--- src/rtl/mb_pkg.sv ---
// Shared Modbus RTU definitions: receive FSM states, CRC-16/Modbus constants and
// the silence-timing factor used by the frame receiver (and later the transmit framer).
package mb_pkg;

  typedef enum logic [1:0] {
    IDLE  = 2'd0,
    RECV  = 2'd1,
    CHECK = 2'd2,
    HOLD  = 2'd3
  } mb_state_e;

  localparam logic [15:0] MB_CRC_INIT  = 16'hFFFF;
  localparam logic [15:0] MB_CRC_POLY  = 16'hA001;
  localparam logic [7:0]  MB_BROADCAST = 8'h00;

  // 3.5 characters of 11 bits each, rounded up to whole bit times
  localparam int unsigned MB_SIL_FACTOR = 39;

endpackage

--- src/rtl/mb_crc16.sv ---
// Combinational CRC-16/Modbus byte update (reflected poly 0xA001), eight unrolled
// bit steps. Shared between the receive and transmit framers.
module mb_crc16
  import mb_pkg::*;
(
  input  logic [15:0] crc_in,
  input  logic [7:0]  byte_in,
  output logic [15:0] crc_out
);

  logic [15:0] crc_acc;

  always_comb begin
    crc_acc = crc_in ^ {8'h00, byte_in};
    for (int i = 0; i < 8; i++) begin
      crc_acc = crc_acc[0] ? ((crc_acc >> 1) ^ MB_CRC_POLY) : (crc_acc >> 1);
    end
    crc_out = crc_acc;
  end

endmodule

--- src/rtl/mb_frame_rx.sv ---
// Modbus RTU frame assembler: buffers UART bytes, ends frames on 3.5-char silence,
// checks length/CRC and holds good frames until acked. Optional MB_ADDR_FILTER_EN.
module mb_frame_rx
  import mb_pkg::*;
#(
  parameter int CLK_FREQ = 50000000,
  parameter int UART_BPS = 115200,
  parameter int MAX_LEN  = 256,
  parameter int ADDR_W   = $clog2(MAX_LEN)
) (
  input  logic              clk,
  input  logic              rst_n,
  input  logic              byte_valid,
  input  logic [7:0]        byte_data,
  input  logic [7:0]        slave_addr,
  input  logic              frame_ack,
  input  logic [ADDR_W-1:0] rd_addr,
  output logic [7:0]        rd_data,
  output logic              frame_valid,
  output logic              frame_err,
  output logic [ADDR_W:0]   frame_len,
  output logic              byte_drop
);

  localparam int unsigned   SIL_CNT  = (CLK_FREQ / UART_BPS) * MB_SIL_FACTOR;
  localparam logic [23:0]   SIL_TERM = 24'(SIL_CNT - 1);
  localparam logic [ADDR_W:0] LEN_MAX = (ADDR_W + 1)'(MAX_LEN);

  mb_state_e         state_q, state_d;
  logic [ADDR_W:0]   len_q, len_d;
  logic [15:0]       crc_q, crc_d;
  logic              ovf_q, ovf_d;
  logic [23:0]       sil_q, sil_d;
  logic              frame_valid_q, frame_valid_d;
  logic              frame_err_q, frame_err_d;
  logic              byte_drop_q, byte_drop_d;
  logic [ADDR_W:0]   frame_len_q, frame_len_d;
  logic [7:0]        rd_data_q, rd_data_d;
  logic [7:0]        mem [MAX_LEN];
  logic              wr_en;
  logic [ADDR_W-1:0] wr_addr;
  logic [15:0]       crc_src, crc_next;
  logic              go_idle;
  logic              addr_ok;

  // The first byte of a frame always starts a fresh CRC, whatever crc_q holds
  assign crc_src = (state_q == IDLE) ? MB_CRC_INIT : crc_q;

  mb_crc16 u_crc (
    .crc_in  (crc_src),
    .byte_in (byte_data),
    .crc_out (crc_next)
  );

`ifdef MB_ADDR_FILTER_EN
  logic [7:0] addr0_q, addr0_d;
  assign addr0_d = (state_q == IDLE && byte_valid) ? byte_data : addr0_q;
  assign addr_ok = (addr0_q == slave_addr) || (addr0_q == MB_BROADCAST);
  always_ff @(posedge clk or negedge rst_n) begin
    if (!rst_n) addr0_q <= 8'h00;
    else        addr0_q <= addr0_d;
  end
`else
  logic unused_slave_addr;
  assign unused_slave_addr = ^slave_addr;
  assign addr_ok = 1'b1;
`endif

  always_comb begin
    state_d       = state_q;
    len_d         = len_q;
    crc_d         = crc_q;
    ovf_d         = ovf_q;
    sil_d         = sil_q;
    frame_valid_d = 1'b0;
    frame_err_d   = 1'b0;
    byte_drop_d   = 1'b0;
    frame_len_d   = frame_len_q;
    rd_data_d     = mem[rd_addr];
    wr_en         = 1'b0;
    wr_addr       = len_q[ADDR_W-1:0];
    go_idle       = 1'b0;

    case (state_q)
      IDLE: begin
        if (byte_valid) begin
          wr_en   = 1'b1;
          wr_addr = '0;
          len_d   = (ADDR_W + 1)'(1);
          crc_d   = crc_next;
          sil_d   = '0;
          state_d = RECV;
        end
      end
      RECV: begin
        if (byte_valid) begin
          sil_d = '0;
          if (len_q < LEN_MAX) begin
            wr_en = 1'b1;
            len_d = len_q + (ADDR_W + 1)'(1);
            crc_d = crc_next;
          end else begin
            ovf_d       = 1'b1;
            byte_drop_d = 1'b1;
          end
        end else begin
          sil_d = (sil_q == '1) ? sil_q : sil_q + 24'd1;
          if (sil_d == SIL_TERM) state_d = CHECK;
        end
      end
      CHECK: begin
        byte_drop_d = byte_valid;
        if (len_q >= (ADDR_W + 1)'(4) && crc_q == 16'h0000 && !ovf_q) begin
          if (addr_ok) begin
            frame_len_d   = len_q - (ADDR_W + 1)'(2);
            frame_valid_d = 1'b1;
            state_d       = HOLD;
          end else begin
            go_idle = 1'b1;
          end
        end else begin
          frame_err_d = 1'b1;
          go_idle     = 1'b1;
        end
      end
      HOLD: begin
        byte_drop_d = byte_valid;
        if (frame_ack) go_idle = 1'b1;
      end
      default: go_idle = 1'b1;
    endcase

    if (go_idle) begin
      state_d = IDLE;
      len_d   = '0;
      crc_d   = MB_CRC_INIT;
      ovf_d   = 1'b0;
      sil_d   = '0;
    end
  end

  // ---- registered control and outputs ----
  always_ff @(posedge clk or negedge rst_n) begin
    if (!rst_n) begin
      state_q       <= IDLE;
      len_q         <= '0;
      crc_q         <= MB_CRC_INIT;
      ovf_q         <= 1'b0;
      sil_q         <= '0;
      frame_valid_q <= 1'b0;
      frame_err_q   <= 1'b0;
      byte_drop_q   <= 1'b0;
      frame_len_q   <= '0;
      rd_data_q     <= 8'h00;
    end else begin
      state_q       <= state_d;
      len_q         <= len_d;
      crc_q         <= crc_d;
      ovf_q         <= ovf_d;
      sil_q         <= sil_d;
      frame_valid_q <= frame_valid_d;
      frame_err_q   <= frame_err_d;
      byte_drop_q   <= byte_drop_d;
      frame_len_q   <= frame_len_d;
      rd_data_q     <= rd_data_d;
    end
  end

  // ---- frame buffer, not reset ----
  always_ff @(posedge clk) begin
    if (wr_en) mem[wr_addr] <= byte_data;
  end

  assign rd_data     = rd_data_q;
  assign frame_valid = frame_valid_q;
  assign frame_err   = frame_err_q;
  assign frame_len   = frame_len_q;
  assign byte_drop   = byte_drop_q;

endmodule

--- config.mk ---
export PLATFORM = asap7
export DESIGN_NAME = mb_frame_rx
export DESIGN_NICKNAME = d
export VERILOG_FILES = /design/src/rtl/mb_pkg.sv /design/src/rtl/mb_crc16.sv /design/src/rtl/mb_frame_rx.sv
export SDC_FILE = /design/constraint.sdc
export NUM_CORES = 2
export LEC_CHECK = 0
export BUFFER_PORTS_ARGS = -buffer_cell BUFx2_ASAP7_75t_R
export CAP_MARGIN = 40
export CORE_UTILIZATION = 25
export CORNER = TC
export CTS_BUF_LIST = BUFx8_ASAP7_75t_R
export DETAILED_ROUTE_END_ITERATION = 6
export GPL_TIMING_DRIVEN = 0
export PLACE_DENSITY_LB_ADDON = 0.1
export SYNTH_ARGS = -nofsm -noshare
export SYNTH_HDL_FRONTEND = slang
export SYNTH_HIERARCHICAL = 1
export SYNTH_MINIMUM_KEEP_SIZE = 0
export SYNTH_SLANG_ARGS = --single-unit
--- constraint.sdc ---
# times in ps, capacitances in fF
create_clock -name clk -period 995 [get_ports clk]
set_input_delay 199 -clock clk [delete_from_list [all_inputs] [get_ports clk]]
set_output_delay 199 -clock clk [all_outputs]
set_load 2 [all_outputs]
==> impl_metrics.toml <==
[outcome]
status = "finished, violations left"
violations = "max-slew violations"

[clocking]
cts_hold_buf = 0
clock_sinks = 2120
cts_resized = 0
cts-htree-levels = 5
clockRootBuffer = "BUFx8"
ctsLongestPathBuffers = 4
clock_latency_ps = 151
numCtsBuffers = 294
clk_pin_slew_ps = 16
tritoncts = "built"
post_cts.repair.setup_buffers = 0

[routing]
firstDrtPassIters = 7
drtIter0Drc = 3584
drc = 0
antenna_left = 0
wl_per_cell_um = 7.70
wirelength_mm = 103
wl_m4_mm = 18.6
via_per_inst = 10.4
m2Wirelength_mm = 34.2
vias = 139571
wl_m3_mm = 43.2

[worst_setup_path]
crit_chain = "BUFx2, BUFx2, BUFx2, BUFx2, BUFx2, BUFx2, AOI21x1, AO221x1, AO21x1, AND3x1, OA211x2"
worstPathRequired_ps = 1125
cp_max_fo = 10
critPathLaunchType = "input port"
cp_common_cell = "BUFx2"
critPathCaptureType = "flop"
slowest_delay_ps = 93
cp_slowest_cell = "BUFx2"
critPathTopFamily = "buffers and inverters"
path_class = "input port to flop"
worst-path-buf-inv = 6
crit_arrival_ps = 910

[flow_run]
maxCapViolCount = 0

[yosys]
ys_types = 46
yosysSeqAreaShare_pct = 42.4
syn-mean-instance-area_sq_um = 0.125
netlist_area_sq_um = 1470
synthArstFlopShare_pct = 3.40
syn-instance-count = 11742
synthTopCellsByArea = "DFFHQNx1 41%, AO21x1 14%, NOR2x1 8.7%"
synth_top_area_share_pct = 40.6
synthFlopType = "DFFHQNx1"
synth_warnings = 33
yosys.area.top_type = "DFFHQNx1"
yosysMostFrequentCell = "AO21x1"
ys_seq_elements = 2120
synth_top_cells_by_count = "2,432 x AO21x1, 2,048 x DFFHQNx1, 1,468 x NOR2x1, 1,143 x NAND2x1, 1,073 x BUFx2"

[timing]
period_needed_ps = 780
finalMaxSlewViolations = 8
final_hold_viol_count = 0
fin_skew_ps = 14.6
final.period_utilization_pct = 78.4
max_slew_margin_pct = -3.20
setup_viol = 0
fmax_mhz = 1280
tightest_slew_ps = 330
tns_ps = 0
rsz0062_at_grt = "no"

[power_and_ir_drop]
pwr_density_cell_nw_per_um2 = 4090
ir_worst_vdd_v = 0.00150
power_mw = 6.46
power_leakage_nw = 1510

[finish]
utilization_pct = 27.0
area_growth_pct = 7.37
diodes = 0
nets = 12179
drive_gt1_share_pct = 29.3

[global_routing]
grt_pass1_wl_mm = 121
gr-usage-all-layers_pct = 18.9
grt_pass1_vias = 100379
grt_max_degree = 34
overflow = 0

[die]
pin_count = 48
die_area_sq_um = 6200
die_height_um = 78.7
fp-row-count = 283
start_util_pct = 25.1
core_sq_um = 5860
fp.dieW_um = 78.7

[placement]
hpwl_mm = 70.9
place.gp.congestion = 0.729
port-buffer-count = 37

[worst_hold_path]
min_path_type = "flop to flop"
==> metrics by stage <==
| stage | setup WS (ps) | instance area (sq um) | hold slack, ps | cells |
|---|---|---|---|---|
| floorplan | 456 | 1480 | 51.4 | 11813 |
| global placement | 100 | 1510 | 52.6 | 12843 |
| detailed placement | 101 | 1510 | 53.0 | 12848 |
| CTS | 271 | 1580 | 31.4 | 13363 |
| global route | 250 | 1580 | 44.3 | 13363 |
| finish | 215 | 1580 | 53.1 | 13363 |
==> cells in the final DEF, fill, tap and decap left out, types with 6 or more instances in the layout <==
| master | Yosys | layout |
|---|---|---|
| AO21x1 | 2432 | 2432 |
| DFFHQNx1 | 2048 | 2048 |
| NOR2x1 | 1468 | 1468 |
| NAND2x1 | 1143 | 1143 |
| BUFx2 | 1073 | 1109 |
| INVx1 | 598 | 707 |
| OA211x2 | 659 | 659 |
| OA21x2 | 643 | 643 |
| AND2x2 | 617 | 617 |
| BUFx8 | 0 | 357 |
| AND3x1 | 227 | 227 |
| OR3x1 | 199 | 199 |
| AOI21x1 | 112 | 112 |
| OR2x2 | 92 | 92 |
| DFFASRHQNx1 | 72 | 72 |
| TIEHIx1 | 1 | 72 |
| OAI21x1 | 66 | 66 |
| OAI22x1 | 48 | 48 |
| AO221x1 | 42 | 42 |
| OR4x1 | 32 | 32 |
| AND4x1 | 20 | 20 |
| BUFx3 | 19 | 20 |
| INVx2 | 0 | 20 |
| XNOR2x2 | 17 | 17 |
| AND2x4 | 16 | 16 |
| AO32x1 | 14 | 14 |
| XOR2x2 | 12 | 12 |
| INVx4 | 0 | 11 |
| AOI211x1 | 9 | 9 |
| XNOR2x1 | 9 | 9 |
| OR5x1 | 8 | 8 |
| OA33x2 | 7 | 7 |
| INVx3 | 0 | 6 |
| INVx6 | 0 | 6 |
==> flip-flops by register name (all words and copies together) (netlist names) <==
register and cells:
rd_data 8, frame_valid 1, frame_len 9, len_q 9
crc_q 16, frame_err 1, sil_q 24, state_q 2
ovf_q 1, mem 2048, byte_drop 1
==> cell type report <==
type / count / area, sq um
multi-input cells: 7926 / 741
fillers: 26893 / 4280
well taps: 993 / 29.0
plain buffers: 1097 / 80.6
inverters: 598 / 26.2
flip-flops and latches: 2120 / 624
clock buffers: 357 / 62.5
clock inverters: 158 / 9.83
tie cells: 72 / 3.15
repair buffers: 42 / 4.11
==> cells by family after synthesis <==
| family | Yosys count | share of synthesized area (%) |
|---|---|---|
| compound gates | 4048 | 26.9 |
| xor+xnor | 40 | 0.447 |
| buf+inv | 1695 | 7.25 |
| flops | 2120 | 42.4 |
| other cells | 1 | 0.00297 |
| simple gates | 3838 | 23.0 |
==> per-layer routing <==
metal,global-route usage [%],share of wire (%)
M2,37.3,33
M3,33.9,42
M4,14.8,18
M5,7.46,6.6
M6,0.0870,0.16
M7,0.0528,0.068
==> power by group <==
part	total (mW)	leakage (nW)	switching, mW	internal, mW
sequential	2.87	448	0.116	2.75
combinational	1.26	968	0.814	0.441
clock	2.33	92.6	1.09	1.25
total	6.46	1510	2.02	4.44
==> final timing paths <==
path	slack, ps	start	end	depth (start not counted)
worst min-delay path	53	mem[124][0]$_DFFE_PP_	mem[124][0]$_DFFE_PP_	1
min in group asynchronous	60	rst_n	len_q[4]$_DFFE_PN0P_	1
max in group asynchronous	820	rst_n	sil_q[14]$_DFFE_PN0P_	3
worst min register to register	53	mem[124][0]$_DFFE_PP_	mem[124][0]$_DFFE_PP_	1
worst max-delay path	215	rd_addr[1]	rd_data[3]$_DFF_PN0_	11
worst max register to register	300	state_q[1]$_DFFE_PN0P_	mem[86][2]$_DFFE_PP_	11
==> worst reg2reg max path, stage by stage (launching register included) <==
cell and delay (ps):
DFFASRHQNx1 58, BUFx4f 28, AND2x2 33, NAND2x1 46, AND3x1 34, BUFx2 52, BUFx2 131, AND2x2 71
BUFx2 72, NAND2x1 100, NAND2x1 29, OA21x2 25
(Power assumes the default switching activity.)
